This design was run with a modified .lib file in place of the original IHP SG13G2 PDK's. Gate delays, capacitances and power were changed (see the excerpt below), so these are not the results of the original IHP SG13G2. The PDK's .lef, .gds and wire RC files are unchanged.

==> config.mk <==
export PLATFORM = ihp-sg13g2
export DESIGN_NAME = key_04
export DESIGN_NICKNAME = d
export VERILOG_FILES = /design/src/rtl/key_pkg.sv /design/src/rtl/key_filter.sv /design/src/rtl/key_04.sv
export SDC_FILE = /design/constraint.sdc
export NUM_CORES = 1
export LEC_CHECK = 0
export ABC_CLOCK_PERIOD_IN_PS = 2000
export BUFFER_PORTS_ARGS = -buffer_cell sg13g2_buf_2
export CORE_MARGIN = 20
export CORE_UTILIZATION = 60
export DETAILED_ROUTE_END_ITERATION = 16
export LIB_FILES = /design/modified/sg13g2_stdcell_typ_1p20V_25C.lib
export PLACE_DENSITY = 0.9
export SLEW_MARGIN = 20
export SYNTH_ARGS = -nofsm -noshare
export SYNTH_HDL_FRONTEND = slang
export SYNTH_SLANG_ARGS = --single-unit
==> constraint.sdc <==
create_clock -name clk -period 2 [get_ports clk]
set_input_delay 0.3 -clock clk [delete_from_list [all_inputs] [get_ports clk]]
set_output_delay 0.3 -clock clk [all_outputs]
set_load 0.05 [all_outputs]
==> src/rtl/key_pkg.sv <==
// Shared definitions for the push-button debouncer: per-key FSM states,
// synchronizer depth and number of keys.
package key_pkg;

  localparam int SYNC_DEPTH = 2;
  localparam int NUM_KEYS   = 4;

  typedef enum logic [1:0] {
    IDLE       = 2'd0,
    PRESS_FILT = 2'd1,
    DOWN       = 2'd2,
    REL_FILT   = 2'd3
  } key_st_e;

endpackage

==> src/rtl/key_filter.sv <==
// One key: 2-flop synchronizer, 4-state debounce FSM and saturating counter.
// Release pulse logic exists only when KEY_RELEASE_FLAG_EN is defined.
module key_filter
  import key_pkg::*;
#(
  parameter int DEBOUNCE_CNT = 1_000_000
) (
  input  logic clk,
  input  logic rst_n,
  input  logic key_n,
  output logic flag,
  output logic state
`ifdef KEY_RELEASE_FLAG_EN
  ,
  output logic rel
`endif
);

  localparam int CW = $clog2(DEBOUNCE_CNT);
  // The entry sample into a filter state is the first of DEBOUNCE_CNT,
  // so the counter only has to reach DEBOUNCE_CNT-2 and can never wrap.
  localparam logic [CW-1:0] CNT_LAST = CW'(DEBOUNCE_CNT - 2);

  logic [SYNC_DEPTH-1:0] sync_q;
  logic                  key_s;
  key_st_e               st_q, st_d;
  logic [CW-1:0]         cnt_q, cnt_d;
  logic                  flag_q, flag_d;
`ifdef KEY_RELEASE_FLAG_EN
  logic                  rel_q, rel_d;
`endif

  assign key_s = sync_q[SYNC_DEPTH-1];

  always_comb begin
    st_d   = st_q;
    cnt_d  = cnt_q;
    flag_d = 1'b0;
`ifdef KEY_RELEASE_FLAG_EN
    rel_d  = 1'b0;
`endif
    case (st_q)
      IDLE: begin
        if (!key_s) begin
          st_d  = PRESS_FILT;
          cnt_d = '0;
        end
      end
      PRESS_FILT: begin
        if (key_s) begin
          st_d  = IDLE;
          cnt_d = '0;
        end else if (cnt_q == CNT_LAST) begin
          st_d   = DOWN;
          cnt_d  = '0;
          flag_d = 1'b1;
        end else begin
          cnt_d = cnt_q + CW'(1);
        end
      end
      DOWN: begin
        if (key_s) begin
          st_d  = REL_FILT;
          cnt_d = '0;
        end
      end
      REL_FILT: begin
        if (!key_s) begin
          st_d  = DOWN;
          cnt_d = '0;
        end else if (cnt_q == CNT_LAST) begin
          st_d  = IDLE;
          cnt_d = '0;
`ifdef KEY_RELEASE_FLAG_EN
          rel_d = 1'b1;
`endif
        end else begin
          cnt_d = cnt_q + CW'(1);
        end
      end
      default: begin
        st_d  = IDLE;
        cnt_d = '0;
      end
    endcase
  end

  always_ff @(posedge clk or negedge rst_n) begin
    if (!rst_n) begin
      sync_q <= '1;
      st_q   <= IDLE;
      cnt_q  <= '0;
      flag_q <= 1'b0;
`ifdef KEY_RELEASE_FLAG_EN
      rel_q  <= 1'b0;
`endif
    end else begin
      sync_q <= {sync_q[SYNC_DEPTH-2:0], key_n};
      st_q   <= st_d;
      cnt_q  <= cnt_d;
      flag_q <= flag_d;
`ifdef KEY_RELEASE_FLAG_EN
      rel_q  <= rel_d;
`endif
    end
  end

  assign flag  = flag_q;
  assign state = (st_q == DOWN) || (st_q == REL_FILT);
`ifdef KEY_RELEASE_FLAG_EN
  assign rel   = rel_q;
`endif

endmodule

==> src/rtl/key_04.sv <==
// Four-key debouncer: one key_filter per active-low button.
// Optional key_release pulse output enabled by KEY_RELEASE_FLAG_EN.
module key_04
  import key_pkg::*;
#(
  parameter int DEBOUNCE_CNT = 1_000_000
) (
  input  logic                clk,
  input  logic                rst_n,
  input  logic                key0,
  input  logic                key1,
  input  logic                key2,
  input  logic                key3,
  output logic [NUM_KEYS-1:0] key_flag,
  output logic [NUM_KEYS-1:0] key_state
`ifdef KEY_RELEASE_FLAG_EN
  ,
  output logic [NUM_KEYS-1:0] key_release
`endif
);

  logic [NUM_KEYS-1:0] key_n;

  assign key_n = {key3, key2, key1, key0};

  for (genvar g = 0; g < NUM_KEYS; g++) begin : g_key
    key_filter #(
      .DEBOUNCE_CNT(DEBOUNCE_CNT)
    ) u_filt (
      .clk  (clk),
      .rst_n(rst_n),
      .key_n(key_n[g]),
      .flag (key_flag[g]),
      .state(key_state[g])
`ifdef KEY_RELEASE_FLAG_EN
      ,
      .rel  (key_release[g])
`endif
    );
  end

endmodule

==> ihp-sg13g2_excerpts/config.mk <==
# From ihp-sg13g2/config.mk (excerpt)
# A value set with ?= is a default, which the design's own settings replace.
export DONT_USE_CELLS += \
sg13g2_lgcp_1 \
sg13g2_sighold \
sg13g2_slgcp_1 \
sg13g2_dfrbp_2
export IO_PLACER_V ?= Metal2
export IO_PLACER_H ?= Metal3
export CORE_MARGIN ?= 17.5
export PLACE_DENSITY ?= 0.65
export MIN_ROUTING_LAYER    ?= Metal2
export MAX_ROUTING_LAYER    ?= Metal5
==> ihp-sg13g2_excerpts/tech.lef <==
# From ihp-sg13g2/lef/sg13g2_tech.lef (excerpt)
LAYER Metal2
  TYPE ROUTING ;
  DIRECTION VERTICAL ;
  PITCH 0.48 ;
  WIDTH 0.20 ;
END Metal2
LAYER Metal3
  TYPE ROUTING ;
  DIRECTION HORIZONTAL ;
  PITCH 0.42 ;
  WIDTH 0.20 ;
END Metal3
LAYER Metal4
  TYPE ROUTING ;
  DIRECTION VERTICAL ;
  PITCH 0.48 ;
  WIDTH 0.20 ;
END Metal4
LAYER Metal5
  TYPE ROUTING ;
  DIRECTION HORIZONTAL ;
  PITCH 0.42 ;
  WIDTH 0.20 ;
END Metal5
# From ihp-sg13g2/lef/sg13g2_stdcell.lef (excerpt)
SITE CoreSite
  CLASS CORE ;
  SIZE 0.48 BY 3.78 ;
END CoreSite
==> ihp-sg13g2_excerpts/setRC.tcl <==
# From ihp-sg13g2/setRC.tcl (excerpt)
# kohm/um and pF/um, for estimates until the routed wires are extracted.
set_layer_rc -layer Metal2 -resistance 2.53519E-03 -capacitance 1.69121E-04
set_layer_rc -layer Metal3 -resistance 1.54329E-03 -capacitance 1.82832E-04
set_layer_rc -layer Metal4 -resistance 6.31424E-04 -capacitance 1.66454E-04
set_layer_rc -layer Metal5 -resistance 6.84051E-04 -capacitance 8.57431E-05
set_wire_rc -signal -resistance 2.07259E-03 -capacitance 1.73072E-04
set_wire_rc -clock -resistance 2.48603E-03 -capacitance 1.44812E-04
==> ihp-sg13g2_excerpts/modified/cells.lib <==
/* modified .lib (not the original values) */
/* An excerpt, not the whole library; the values are the modified ones that the flow read. It holds,
   for a selection of cell families, the type with the most total area after synthesis (run 1). It
   also covers part of the worst setup path after layout (run 1). Delay tables are given for some
   arcs of that path, cut to the rows and columns near its slews and loads. Where several tables fit
   an arc's edges, the slowest sets its delay; tables that set no delay on this path are left out.
   Further tables are examples, with their first few index points only. Everything else is left out.
   */
/* /design/modified/sg13g2_stdcell_typ_1p20V_25C.lib (modified) */
library (sg13g2_stdcell_typ_1p20V_25C) {
  delay_model : table_lookup;
  capacitive_load_unit (1,pf);
  leakage_power_unit : "1pW";
  time_unit : "1ns";
  voltage_unit : "1V";
  nom_voltage : 1.2;
  power_lut_template (POWER_7x7ds1) {
    variable_1 : input_transition_time;
    variable_2 : total_output_net_capacitance;
  }
  lu_table_template (TIMING_DELAY_7x7ds1) {
    variable_1 : input_net_transition;
    variable_2 : total_output_net_capacitance;
  }
  power_lut_template (passive_POWER_7x1ds1) {
    variable_1 : input_transition_time;
  }
  cell (sg13g2_a21oi_1) {
    area : 9.072;
    cell_leakage_power : 75.5548;
    pin (Y) {
      direction : "output";
      function : "!((A1*A2)+B1)";
      max_capacitance : 0.3;
    }
    pin (A1) {
      direction : "input";
      capacitance : 0.00280295;
    }
    pin (A2) {
      direction : "input";
      capacitance : 0.00283603;
    }
    pin (B1) {
      direction : "input";
      capacitance : 0.00267681;
    }
  }
  cell (sg13g2_a21oi_2) {
    area : 14.5152;
    pin (Y) {
      direction : "output";
      function : "!((A1*A2)+B1)";
      max_capacitance : 0.6;
      timing () {
        related_pin : "A1";
        timing_sense : negative_unate;
        timing_type : combinational;
        cell_fall (TIMING_DELAY_7x7ds1) {
          index_1 ("0.174, 0.3294, 0.6408, 1.263");
          index_2 ("0.001, 0.0468");
          values ( \
            "0.0959917, 0.252862", \
            "0.123698, 0.322332", \
            "0.16232, 0.425851", \
            "0.214004, 0.573318" \
          );
        }
      }
    }
    pin (A1) {
      direction : "input";
      capacitance : 0.00540613;
    }
    pin (A2) {
      direction : "input";
      capacitance : 0.00565466;
    }
    pin (B1) {
      direction : "input";
      capacitance : 0.0052453;
    }
  }
  cell (sg13g2_and2_1) {
    area : 9.072;
    cell_leakage_power : 101.831;
    pin (X) {
      direction : "output";
      function : "(A*B)";
      max_capacitance : 0.3;
      timing () {
        related_pin : "A";
        timing_sense : positive_unate;
        timing_type : combinational;
        cell_rise (TIMING_DELAY_7x7ds1) {
          index_1 ("0.0186, 0.0966");
          index_2 ("0.001, 0.0234");
          values ( \
            "0.0583418, 0.118872", \
            "0.0866687, 0.148056" \
          );
        }
      }
    }
    pin (A) {
      direction : "input";
      capacitance : 0.00221203;
    }
    pin (B) {
      direction : "input";
      capacitance : 0.00220642;
    }
  }
  cell (sg13g2_buf_1) {
    area : 7.2576;
    cell_leakage_power : 44.1268;
    pin (X) {
      direction : "output";
      function : "A";
      max_capacitance : 0.3;
      timing () {
        related_pin : "A";
        timing_sense : positive_unate;
        timing_type : combinational;
        cell_fall (TIMING_DELAY_7x7ds1) {
          index_1 ("0.0186, 0.0966, 0.174");
          index_2 ("0.001, 0.0234");
          values ( \
            "0.0579681, 0.11868", \
            "0.0940294, 0.15635", \
            "0.115963, 0.17981" \
          );
        }
      }
    }
    pin (A) {
      direction : "input";
      capacitance : 0.00251236;
    }
  }
  cell (sg13g2_buf_2) {
    area : 9.072;
    pin (X) {
      direction : "output";
      function : "A";
      max_capacitance : 0.6;
      timing () {
        related_pin : "A";
        timing_sense : positive_unate;
        timing_type : combinational;
        cell_fall (TIMING_DELAY_7x7ds1) {
          index_1 ("0.0966, 0.174, 0.3294");
          index_2 ("0.001, 0.0468, 0.078");
          values ( \
            "0.107062, 0.176164, 0.214909", \
            "0.1333, 0.204498, 0.243411", \
            "0.170317, 0.246749, 0.285599" \
          );
        }
      }
    }
    pin (A) {
      direction : "input";
      capacitance : 0.00290738;
    }
  }
  cell (sg13g2_dfrbpq_1) {
    area : 48.9888;
    cell_leakage_power : 183.786;
    pin (Q) {
      direction : "output";
      function : "IQ";
      max_capacitance : 0.3;
      timing () {
        related_pin : "CLK";
        timing_sense : non_unate;
        timing_type : rising_edge;
        cell_rise (TIMING_DELAY_7x7ds1) {
          index_1 ("0.0186, 0.0966");
          index_2 ("0.0234, 0.039");
          values ( \
            "0.206047, 0.246331", \
            "0.241523, 0.281915" \
          );
        }
      }
    }
    pin (CLK) {
      direction : "input";
      capacitance : 0.00337901;
      internal_power () {
        rise_power (passive_POWER_7x1ds1) {
          index_1 ("0.0186, 0.0966, 0.174");
          values ( \
            "0.00751182, 0.00724914, 0.00726709" \
          );
        }
      }
    }
    pin (D) {
      direction : "input";
      capacitance : 0.00173194;
    }
    pin (RESET_B) {
      direction : "input";
      capacitance : 0.00620573;
    }
    ff (IQ,IQN) {
      clear : "RESET_B'";
      clocked_on : "CLK";
      next_state : "D";
    }
  }
  cell (sg13g2_inv_1) {
    area : 5.4432;
    cell_leakage_power : 37.1719;
    pin (Y) {
      direction : "output";
      function : "!(A)";
      max_capacitance : 0.3;
      timing () {
        related_pin : "A";
        timing_sense : negative_unate;
        timing_type : combinational;
        cell_rise (TIMING_DELAY_7x7ds1) {
          index_1 ("0.0186, 0.0966, 0.174");
          index_2 ("0.001, 0.0234");
          values ( \
            "0.0246776, 0.101876", \
            "0.0478001, 0.152855", \
            "0.0593512, 0.193236" \
          );
        }
      }
    }
    pin (A) {
      direction : "input";
      capacitance : 0.00255203;
    }
  }
  cell (sg13g2_mux2_1) {
    area : 18.144;
    cell_leakage_power : 182.291;
    pin (X) {
      direction : "output";
      function : "(!S*A0)+(S*A1)";
      max_capacitance : 0.3;
      timing () {
        related_pin : "A0";
        timing_sense : positive_unate;
        timing_type : combinational;
        cell_rise (TIMING_DELAY_7x7ds1) {
          index_1 ("0.0186, 0.0966");
          index_2 ("0.001, 0.0234, 0.039");
          values ( \
            "0.0660981, 0.125182, 0.16232", \
            "0.0958103, 0.155173, 0.192392" \
          );
        }
      }
    }
    pin (A0) {
      direction : "input";
      capacitance : 0.00316983;
    }
    pin (A1) {
      direction : "input";
      capacitance : 0.00328846;
    }
    pin (S) {
      direction : "input";
      capacitance : 0.00575735;
    }
  }
  cell (sg13g2_nand4_1) {
    area : 10.8864;
    cell_leakage_power : 48.5331;
    pin (Y) {
      direction : "output";
      function : "!(A*B*C*D)";
      max_capacitance : 0.3;
      timing () {
        related_pin : "A";
        timing_sense : negative_unate;
        timing_type : combinational;
        cell_fall (TIMING_DELAY_7x7ds1) {
          index_1 ("0.0186, 0.0966, 0.174");
          index_2 ("0.001, 0.0234");
          values ( \
            "0.0782848, 0.323608", \
            "0.114099, 0.369216", \
            "0.139333, 0.414761" \
          );
        }
      }
      internal_power () {
        related_pin : "D";
        rise_power (POWER_7x7ds1) {
          index_1 ("0.0186, 0.0966");
          index_2 ("0.001, 0.0234");
          values ( \
            "0.00174051, 0.00171255", \
            "0.00158972, 0.00165051" \
          );
        }
      }
    }
    pin (A) {
      direction : "input";
      capacitance : 0.00235424;
    }
    pin (B) {
      direction : "input";
      capacitance : 0.00246848;
    }
    pin (C) {
      direction : "input";
      capacitance : 0.00248384;
    }
    pin (D) {
      direction : "input";
      capacitance : 0.00245946;
    }
  }
  cell (sg13g2_nor2_1) {
    area : 7.2576;
    cell_leakage_power : 45.6079;
    pin (Y) {
      direction : "output";
      function : "!(A+B)";
      max_capacitance : 0.3;
    }
    pin (A) {
      direction : "input";
      capacitance : 0.00316231;
    }
    pin (B) {
      direction : "input";
      capacitance : 0.00303582;
    }
  }
  cell (sg13g2_nor4_1) {
    area : 10.8864;
    pin (Y) {
      direction : "output";
      function : "!(A+B+C+D)";
      max_capacitance : 0.3;
      timing () {
        related_pin : "B";
        timing_sense : negative_unate;
        timing_type : combinational;
        cell_rise (TIMING_DELAY_7x7ds1) {
          index_1 ("0.174, 0.3294");
          index_2 ("0.001, 0.0234");
          values ( \
            "0.216969, 0.603658", \
            "0.250539, 0.660594" \
          );
        }
      }
    }
    pin (A) {
      direction : "input";
      capacitance : 0.00310622;
    }
    pin (B) {
      direction : "input";
      capacitance : 0.00312312;
    }
    pin (C) {
      direction : "input";
      capacitance : 0.00309122;
    }
    pin (D) {
      direction : "input";
      capacitance : 0.00294589;
    }
  }
  cell (sg13g2_o21ai_1) {
    area : 9.072;
    cell_leakage_power : 48.1232;
    pin (Y) {
      direction : "output";
      function : "!((A1+A2)*B1)";
      max_capacitance : 0.3;
      timing () {
        related_pin : "B1";
        timing_sense : negative_unate;
        timing_type : combinational;
        when : "(!A1 * A2)";
        cell_fall (TIMING_DELAY_7x7ds1) {
          index_1 ("0.0186, 0.0966");
          index_2 ("0.001, 0.0234");
          values ( \
            "0.0299218, 0.122913", \
            "0.0502923, 0.161607" \
          );
        }
      }
      internal_power () {
        related_pin : "B1";
        rise_power (POWER_7x7ds1) {
          index_1 ("0.0186, 0.0966, 0.174");
          index_2 ("0.001, 0.0234");
          values ( \
            "0.00086307, 0.0011248", \
            "0.00078491, 0.00100451", \
            "0.000860475, 0.00093079" \
          );
        }
      }
    }
    pin (A1) {
      direction : "input";
      capacitance : 0.00370871;
    }
    pin (A2) {
      direction : "input";
      capacitance : 0.00367466;
    }
    pin (B1) {
      direction : "input";
      capacitance : 0.00353059;
    }
  }
  cell (sg13g2_or2_1) {
    area : 9.072;
    cell_leakage_power : 55.1496;
    pin (X) {
      direction : "output";
      function : "(A+B)";
      max_capacitance : 0.3;
      timing () {
        related_pin : "A";
        timing_sense : positive_unate;
        timing_type : combinational;
        cell_rise (TIMING_DELAY_7x7ds1) {
          index_1 ("0.0186, 0.0966, 0.174");
          index_2 ("0.001, 0.0234");
          values ( \
            "0.0631307, 0.137022", \
            "0.104754, 0.179231", \
            "0.131597, 0.207048" \
          );
        }
      }
    }
    pin (A) {
      direction : "input";
      capacitance : 0.00199969;
    }
    pin (B) {
      direction : "input";
      capacitance : 0.00186067;
    }
  }
  cell (sg13g2_xor2_1) {
    area : 14.5152;
    cell_leakage_power : 105.346;
    pin (X) {
      direction : "output";
      function : "(A^B)";
      max_capacitance : 0.3;
      timing () {
        related_pin : "A";
        timing_sense : non_unate;
        timing_type : combinational;
        cell_rise (TIMING_DELAY_7x7ds1) {
          index_1 ("0.0186, 0.0966");
          index_2 ("0.001, 0.0234, 0.039");
          values ( \
            "0.060488, 0.196387, 0.289464", \
            "0.0899598, 0.23048, 0.32386" \
          );
        }
      }
    }
    pin (A) {
      direction : "input";
      capacitance : 0.00488348;
    }
    pin (B) {
      direction : "input";
      capacitance : 0.00436527;
    }
  }
}
Results with the modified .lib:
# Use of the excerpt's cells after synthesis (run 1)

Instances and area:

| cell                          | number | area of all instances (um2) |
|---|---|---|
| dfrbpq_1                      | 100    | 4,898.9 |
| o21ai_1                       | 69     | 626.0 |
| nand4_1                       | 43     | 468.1 |
| buf_1                         | 51     | 370.1 |
| a21oi_1                       | 37     | 335.7 |
| nor2_1                        | 39     | 283.0 |
| inv_1                         | 49     | 266.7 |
| nor4_1                        | 22     | 239.5 |
| and2_1                        | 23     | 208.7 |
| mux2_1                        | 9      | 163.3 |
| xor2_1                        | 10     | 145.2 |
| or2_1                         | 6      | 54.4 |
| buf_2                         | 3      | 27.2 |
| a21oi_2                       | 1      | 14.5 |
| types not in the excerpt (16) | 200    | 1,958.8 |
| all cells                     | 662    | 10,060.1 |

# Slew, load and delay along the final worst setup path (run 1)

Extracted parasitics: loads include the wires, and delays are computed at the effective capacitance, not at the whole load.

Path kind: register to register
Clock arrival at the launching flip-flop: 0.3933 ns

Arcs:

| cell     | timing arc | edge in and out | input wire delay (ns) | input slew (ns) | fanout | load (pF) | cell delay (ns) |
|---|---|---|---|---|---|---|---|
| dfrbpq_1 | CLK->Q     | rise->rise      | 0.0000                | 0.0442          | 7      | 0.0320    | 0.2394 |
| nand4_1  | A->Y       | rise->fall      | 0.0002                | 0.1257          | 1      | 0.0089    | 0.2166 |
| nor4_1   | B->Y       | fall->rise      | 0.0001                | 0.1926          | 3      | 0.0180    | 0.5172 |
| a21oi_2  | A1->Y      | rise->fall      | 0.0002                | 0.5113          | 7      | 0.0306    | 0.2984 |
| buf_2    | A->X       | fall->fall      | 0.0004                | 0.2254          | 7      | 0.0262    | 0.1852 |
| buf_1    | A->X       | fall->fall      | 0.0006                | 0.0632          | 3      | 0.0110    | 0.1061 |
| nand4_1  | C->Y       | fall->rise      | 0.0000                | 0.0479          | 1      | 0.0071    | 0.0876 |
| o21ai_1  | B1->Y      | rise->fall      | 0.0001                | 0.0947          | 1      | 0.0044    | 0.0667 |

Arrival time: 2.1124 ns
Data required time: 2.2846 ns
Setup slack: 0.1722 ns

Results with the modified .lib:
==> flow_summary.toml, run 1 <==
[cts]
ctsLongestPathBuffers = 2
clk-insertion-delay-late_ns = 0.40
cts.sink_count = 100
cts_tree = "built"
htreeDepth = 4
cts_buffers = 17
clkTransAtPathRegs_ns = 0.04
root_buffer = "buf_4"

[routing]
metal3_wirelength_um = 6703
drtPass1Iterations = 5
antenna_left = 0
drt-total-wl_um = 16260
wire_per_inst_um = 23.14
drc = 0
wl_metal4_um = 930
drtIter0Drc = 395
num_vias = 4936
wl_metal2_um = 8613
viasPerCell = 7.021

[outcome]
violations = "max-fanout violations"
status = "complete, but fails checks"

[logic_synthesis]
synth_area_per_cell_um2 = 15.20
synth_largest_area_cell = "dfrbpq_1"
synthFlopType = "dfrbpq_1"
ys.warnings.count = 1
synth_fp_nets = 668
synthTopCellsByCount = "dfrbpq_1, o21ai_1, nand2_1"
netlist-cell-type-count = 30
syn_inst = 662
ys_seq_elements = 100
ys_top_cells_by_area = "dfrbpq_1, o21ai_1, nand4_1"
syn_area_um2 = 10060
yosysTopAreaCellShare_pct = 48.70
seq_area_frac_synth_pct = 48.70
synth.most_common_cell = "dfrbpq_1"

[sta]
finClkSkew_ns = 0.008190
drv_fanout = 1
fmax_ghz = 0.5471
hold_viol = 0
worstMarginPinSlew_ns = 0.5113
slew_violations = 0
fin_ws_ns = 0.1722
setup_violations = 0
fin_crit_ns = 1.828
timing.slew.headroom_pct = 79.61
finalCritPeriodShare_pct = 91.39

[setup_path]
slowest_delay_ns = 0.52
crit_path_end_kind = "flip-flop"
critPathBufInv = 2
reg2reg_slack_ns = 0.17
worstPathCellList = "nand4_1 -> nor4_1 -> a21oi_2 -> buf_2 -> buf_1 -> nand4_1 -> o21ai_1"
crit_path_frequent_cell = "nand4_1"
cpLargestDelayFamily = "simple AND/OR/NAND/NOR gates"
critPathRequiredTime_ns = 2.28
critPathKind = "reg -> reg"
slowest_stage = "nor4_1"
cp_data_arrival_time_ns = 2.11
crit_path_start_kind = "flip-flop"
path_max_fanout = 7

[layout]
diodes = 0
area_growth_pct = 6.979
final_cells = 703
drive_gt1_share_pct = 7.681
fin_nets = 699
final_core_util_pct = 66.82

[global_route]
grt_pass1_vias = 4593
grt_pass1_wl_um = 26830
track_usage_pct = 7.816
grt_max_degree = 17
gr-total-overflow = 0
antenna_found_initial = 0

[power_and_ir_drop]
power_density_nw_per_um2 = 301.5
total_power_mw = 3.246
p_leak_nw = 224.3
ir_drop_mv = 3.707

[floorplan]
coreArea_um2 = 16110
design.die.area_um2 = 28730
start_util_pct = 62.46
rows = 33
die_h_um = 169.5
fp.dieW_um = 169.5
tapCellCount = 0
io_pins = 14

[place]
pre_cts_ws_ns = 0.2333
placed_cells = 670
place_congestion = 0.4761
dp_hpwl_um = 11890
io_buffers = 13

[min_path]
hold_path.class = "in -> reg"

[run]
maxCapViolCount = 0
-- repair_timing --
action,CTS,global route
hold buffers,1,1
setup buffers,0,2
endpoints found under the hold margin,1,1
gates resized for setup,0,1
setup endpoints to repair,0,3
-- layer usage --
layer | global-route usage [%] | share of wire (%) | vias up
Metal3 | 11.17 | 41 | 218
Metal5 | 0 | 0.098 | -
Metal4 | 0 | 5.7 | 4
Metal2 | 21.36 | 53 | 2240
Metal1 | - | - | 2474
-- layout make-up --
| type | instances | area [µm²] |
|---|---|---|
| clock buffers | 29 | 566.1 |
| multi-input cells | 459 | 4503 |
| flip-flops and latches | 100 | 4899 |
| inverters | 49 | 266.7 |
| repair buffers | 66 | 528.0 |
| fillers | 771 | 5343 |
-- sequential cells by signal (all words and copies together) (netlist names) --
| signal | count |
|---|---|
| g_key.u_filt.cnt_q | 80 |
| g_key.u_filt.flag | 4 |
| g_key.u_filt.st_q | 8 |
| g_key.u_filt.sync_q | 8 |
-- logic make-up after synthesis --
kind of cell	Yosys count	synth area share, %
AND/OR/NAND/NOR	301	28.17
multiplexers	9	1.623
AO/OA/AOI/OAI	135	12.89
buffers and inverters	103	6.601
XOR/XNOR	14	2.020
flip-flops	100	48.70
-- worst register-to-register path, stage delays in order, from the launching register on --
cell and delay, ns:
dfrbpq_1 0.24, nand4_1 0.22, nor4_1 0.52, a21oi_2 0.30, buf_2 0.19, buf_1 0.11
nand4_1 0.09, o21ai_1 0.07
-- layout by cell type, fill, tap and decap left out, types with 22 or more instances in the layout --
master,Yosys,layout
a21oi_1,37,36
nand3_1,43,43
nor4_1,22,22
nand2_1,59,59
buf_1,51,47
o21ai_1,69,69
dfrbpq_1,100,100
and2_1,23,23
nand4_1,43,43
nor2_1,39,39
inv_1,49,49
-- through the flow --
step,setup TNS (ns),hold WS (ns),area (µm²)
global route,-0.04064,-0.00003358,10760
global placement,0,0.1740,10140
floorplan,0,0.1714,10060
detailed placement,0,0.1732,10140
finish,0,0.02479,10760
CTS,0,0.00003988,10720
-- final timing paths --
path                                           start                   endpoint  cells past startpoint
min in group asynchronous                      rst_n  g_key[3].u_filt.cnt_q[17]                      1
max reg2reg                g_key[3].u_filt.cnt_q[16]  g_key[3].u_filt.cnt_q[17]                      7
max in group asynchronous                      rst_n  g_key[0].u_filt.cnt_q[19]                      3
max                        g_key[3].u_filt.cnt_q[16]  g_key[3].u_filt.cnt_q[17]                      7
min                                             key3  g_key[3].u_filt.sync_q[0]                      2
min reg2reg                g_key[0].u_filt.sync_q[0]  g_key[0].u_filt.sync_q[1]                      0
-- report_power, final --
| part | switching (mW) | total, mW | internal [mW] |
|---|---|---|---|
| clock | 0.561 | 1.18 | 0.617 |
| combinational | 0.122 | 0.162 | 0.0399 |
| sequential | 0.0334 | 1.90 | 1.87 |
No activity file was read; power rests on OpenSTA's default activity.
==> run 2: changes to the inputs <==
--- a/config.mk
+++ b/config.mk
@@ -6,7 +6,7 @@
 export NUM_CORES = 1
 export LEC_CHECK = 0
 export ABC_CLOCK_PERIOD_IN_PS = 2000
-export BUFFER_PORTS_ARGS = -buffer_cell sg13g2_buf_2
+export BUFFER_PORTS_ARGS = -buffer_cell sg13g2_buf_1
 export CORE_MARGIN = 20
 export CORE_UTILIZATION = 60
 export DETAILED_ROUTE_END_ITERATION = 16
Results with the modified .lib:
==> flow_summary.toml, run 2 (synthesis gave the netlist of run 1 again) <==
[outcome]
status = "complete, but fails checks"
violations = "max-fanout violations"

[place]
io_buffers = 13
dp_hpwl_um = 12420
place_congestion = 0.4769

[global_route]
grt_pass1_vias = 4642
gr-total-overflow = 0
grt_max_degree = 17
grt_pass1_wl_um = 27750
track_usage_pct = 8.076
antenna_found_initial = 0

[layout]
largest_reg_flops = 80
drive_gt1_share_pct = 5.360
area_growth_pct = 7.178
top_register = "g_key.u_filt.cnt_q"
final_common_cell = "dfrbpq_1"
diodes = 0
reg_top3 = "g_key.u_filt.cnt_q x80, g_key.u_filt.st_q x8, g_key.u_filt.sync_q x8"
layout.cells.most_common_list = "dfrbpq_1, o21ai_1, buf_1"
fin_nets = 705

[sta]
hold_viol = 0
drv_fanout = 1
fmax_ghz = 0.5831
timing.slew.headroom_pct = 78.08
rsz0062_at_grt = "false"
finClkSkew_ns = 0.01027
holdWs_ns = 0.03302
finalCritPeriodShare_pct = 85.75
slew_violations = 0
fin_setup_tns_ns = 0
setup_violations = 0
fin_crit_ns = 1.715
worstMarginPinSlew_ns = 0.5496

[setup_path]
cpLargestDelayFamily = "simple AND/OR/NAND/NOR gates"
crit_path_end_kind = "flip-flop"
crit_path_start_kind = "flip-flop"
reg2reg_depth = 5
critPathRequiredTime_ns = 2.28
slowest_stage = "nor4_1"
critPathKind = "reg -> reg"
critPathBufInv = 0
worstPathCellList = "nand3_1 -> nor4_1 -> nand4_1 -> nand4_1 -> nand3_1"
crit_path_start = "g_key[1].u_filt.cnt_q[11]"
timing.rr.start = "g_key[1].u_filt.cnt_q[11]"
reg2reg_slack_ns = 0.28
path_max_fanout = 5
cp_data_arrival_time_ns = 2.00
slowest_delay_ns = 0.52
crit_end = "g_key[1].u_filt.cnt_q[19]"
reg2reg_to = "g_key[1].u_filt.cnt_q[19]"
path_depth = 5

[routing]
drt-total-wl_um = 16840
viasPerCell = 7.075
num_vias = 5016
wire_per_inst_um = 23.75
antenna_left = 0
drtPass1Iterations = 4
drc = 0
drtIter0Drc = 409

[power_and_ir_drop]
p_leak_nw = 226.9
power_density_nw_per_um2 = 302.3
ir_drop_mv = 7.171
total_power_mw = 3.260

[cts]
clk-insertion-delay-late_ns = 0.40
ctsLongestPathBuffers = 2
clkTransAtPathRegs_ns = 0.05
cts_tree = "built"
cts.sink_count = 100
htreeDepth = 4
cts_setup_buffers = 0
cts_resized = 0
root_buffer = "buf_4"
cts_buffers = 17

[run]
maxCapViolCount = 0

[floorplan]
coreArea_um2 = 16110
fp.dieW_um = 169.5
tapCellCount = 0
rows = 33
io_pins = 14
start_util_pct = 62.46
die_h_um = 169.5
design.die.area_um2 = 28730

[min_path]
hold_path.class = "in -> reg"
[run 2: cell count changes in the layout (fill, tap and decap cells not counted)]
cell	delta
buf_1	+20
buf_2	-15
a21oi_1	+1
a21oi_2	-1
dlygate4sd3_1	+1
[run 2: worst min path at each step]
stage / startpoint / endpoint / slack [ns] / cells after the start
3_5_place_dp: g_key[0].u_filt.sync_q[0] / g_key[0].u_filt.sync_q[1] / 0.17 / 0
5_1_grt: key3 / g_key[3].u_filt.sync_q[0] / 0.0001 / 2
2_1_floorplan: g_key[0].u_filt.sync_q[0] / g_key[0].u_filt.sync_q[1] / 0.17 / 0
6_report: key3 / g_key[3].u_filt.sync_q[0] / 0.03 / 2
3_3_place_gp: g_key[3].u_filt.sync_q[0] / g_key[3].u_filt.sync_q[1] / 0.17 / 0
4_1_cts: key1 / g_key[1].u_filt.sync_q[0] / 0.003 / 2
[run 2: through the flow]
| stage | cells | cell area, µm² | setup slack [ns] | util [%] |
|---|---|---|---|---|
| 3_3_place_gp | 677 | 10170 | 0.4330 | 63.13 |
| 5_1_grt | 709 | 10780 | 0.1230 | 66.95 |
| 6_report | 709 | 10780 | 0.2850 | 66.95 |
| 3_5_place_dp | 677 | 10170 | 0.3497 | 63.13 |
| 4_1_cts | 708 | 10770 | 0.3544 | 66.85 |
| 2_1_floorplan | 662 | 10060 | 0.4824 | - |
[run 2: worst reg2reg max path, stage delays in order, from the launching register on]
cell and delay, ns:
dfrbpq_1 0.21, nand3_1 0.31, nor4_1 0.52, nand4_1 0.30, nand4_1 0.14, nand3_1 0.12
[run 2: power breakdown]
| part | switching (mW) | total, mW | internal [mW] |
|---|---|---|---|
| clock network | 0.569 | 1.19 | 0.618 |
| registers | 0.0352 | 1.91 | 1.87 |
| logic | 0.126 | 0.167 | 0.0407 |
| total | 0.730 | 3.26 | 2.53 |
[run 2: layout make-up]
cell class,instances,area (µm²)
Timing Repair Buffer,72,553.4
Multi-Input combinational cell,459,4498
Inverter,49,266.7
Clock buffer,29,566.1
Fill cell,735,5323
Sequential cell,100,4899
[run 2: timing repair]
| item | in CTS | in global routing |
|---|---|---|
| setup endpoints to repair | 0 | 0 |
| endpoints found under the hold margin | 2 | 1 |
| hold buffers | 2 | 1 |
[run 2: metal layers]
metal,vias up,wire length [µm],global-route usage [%]
Metal4,4,893,0.1445
Metal5,-,12,0
Metal3,234,6819,11.62
Metal2,2302,9112,21.83
Metal1,2476,-,-
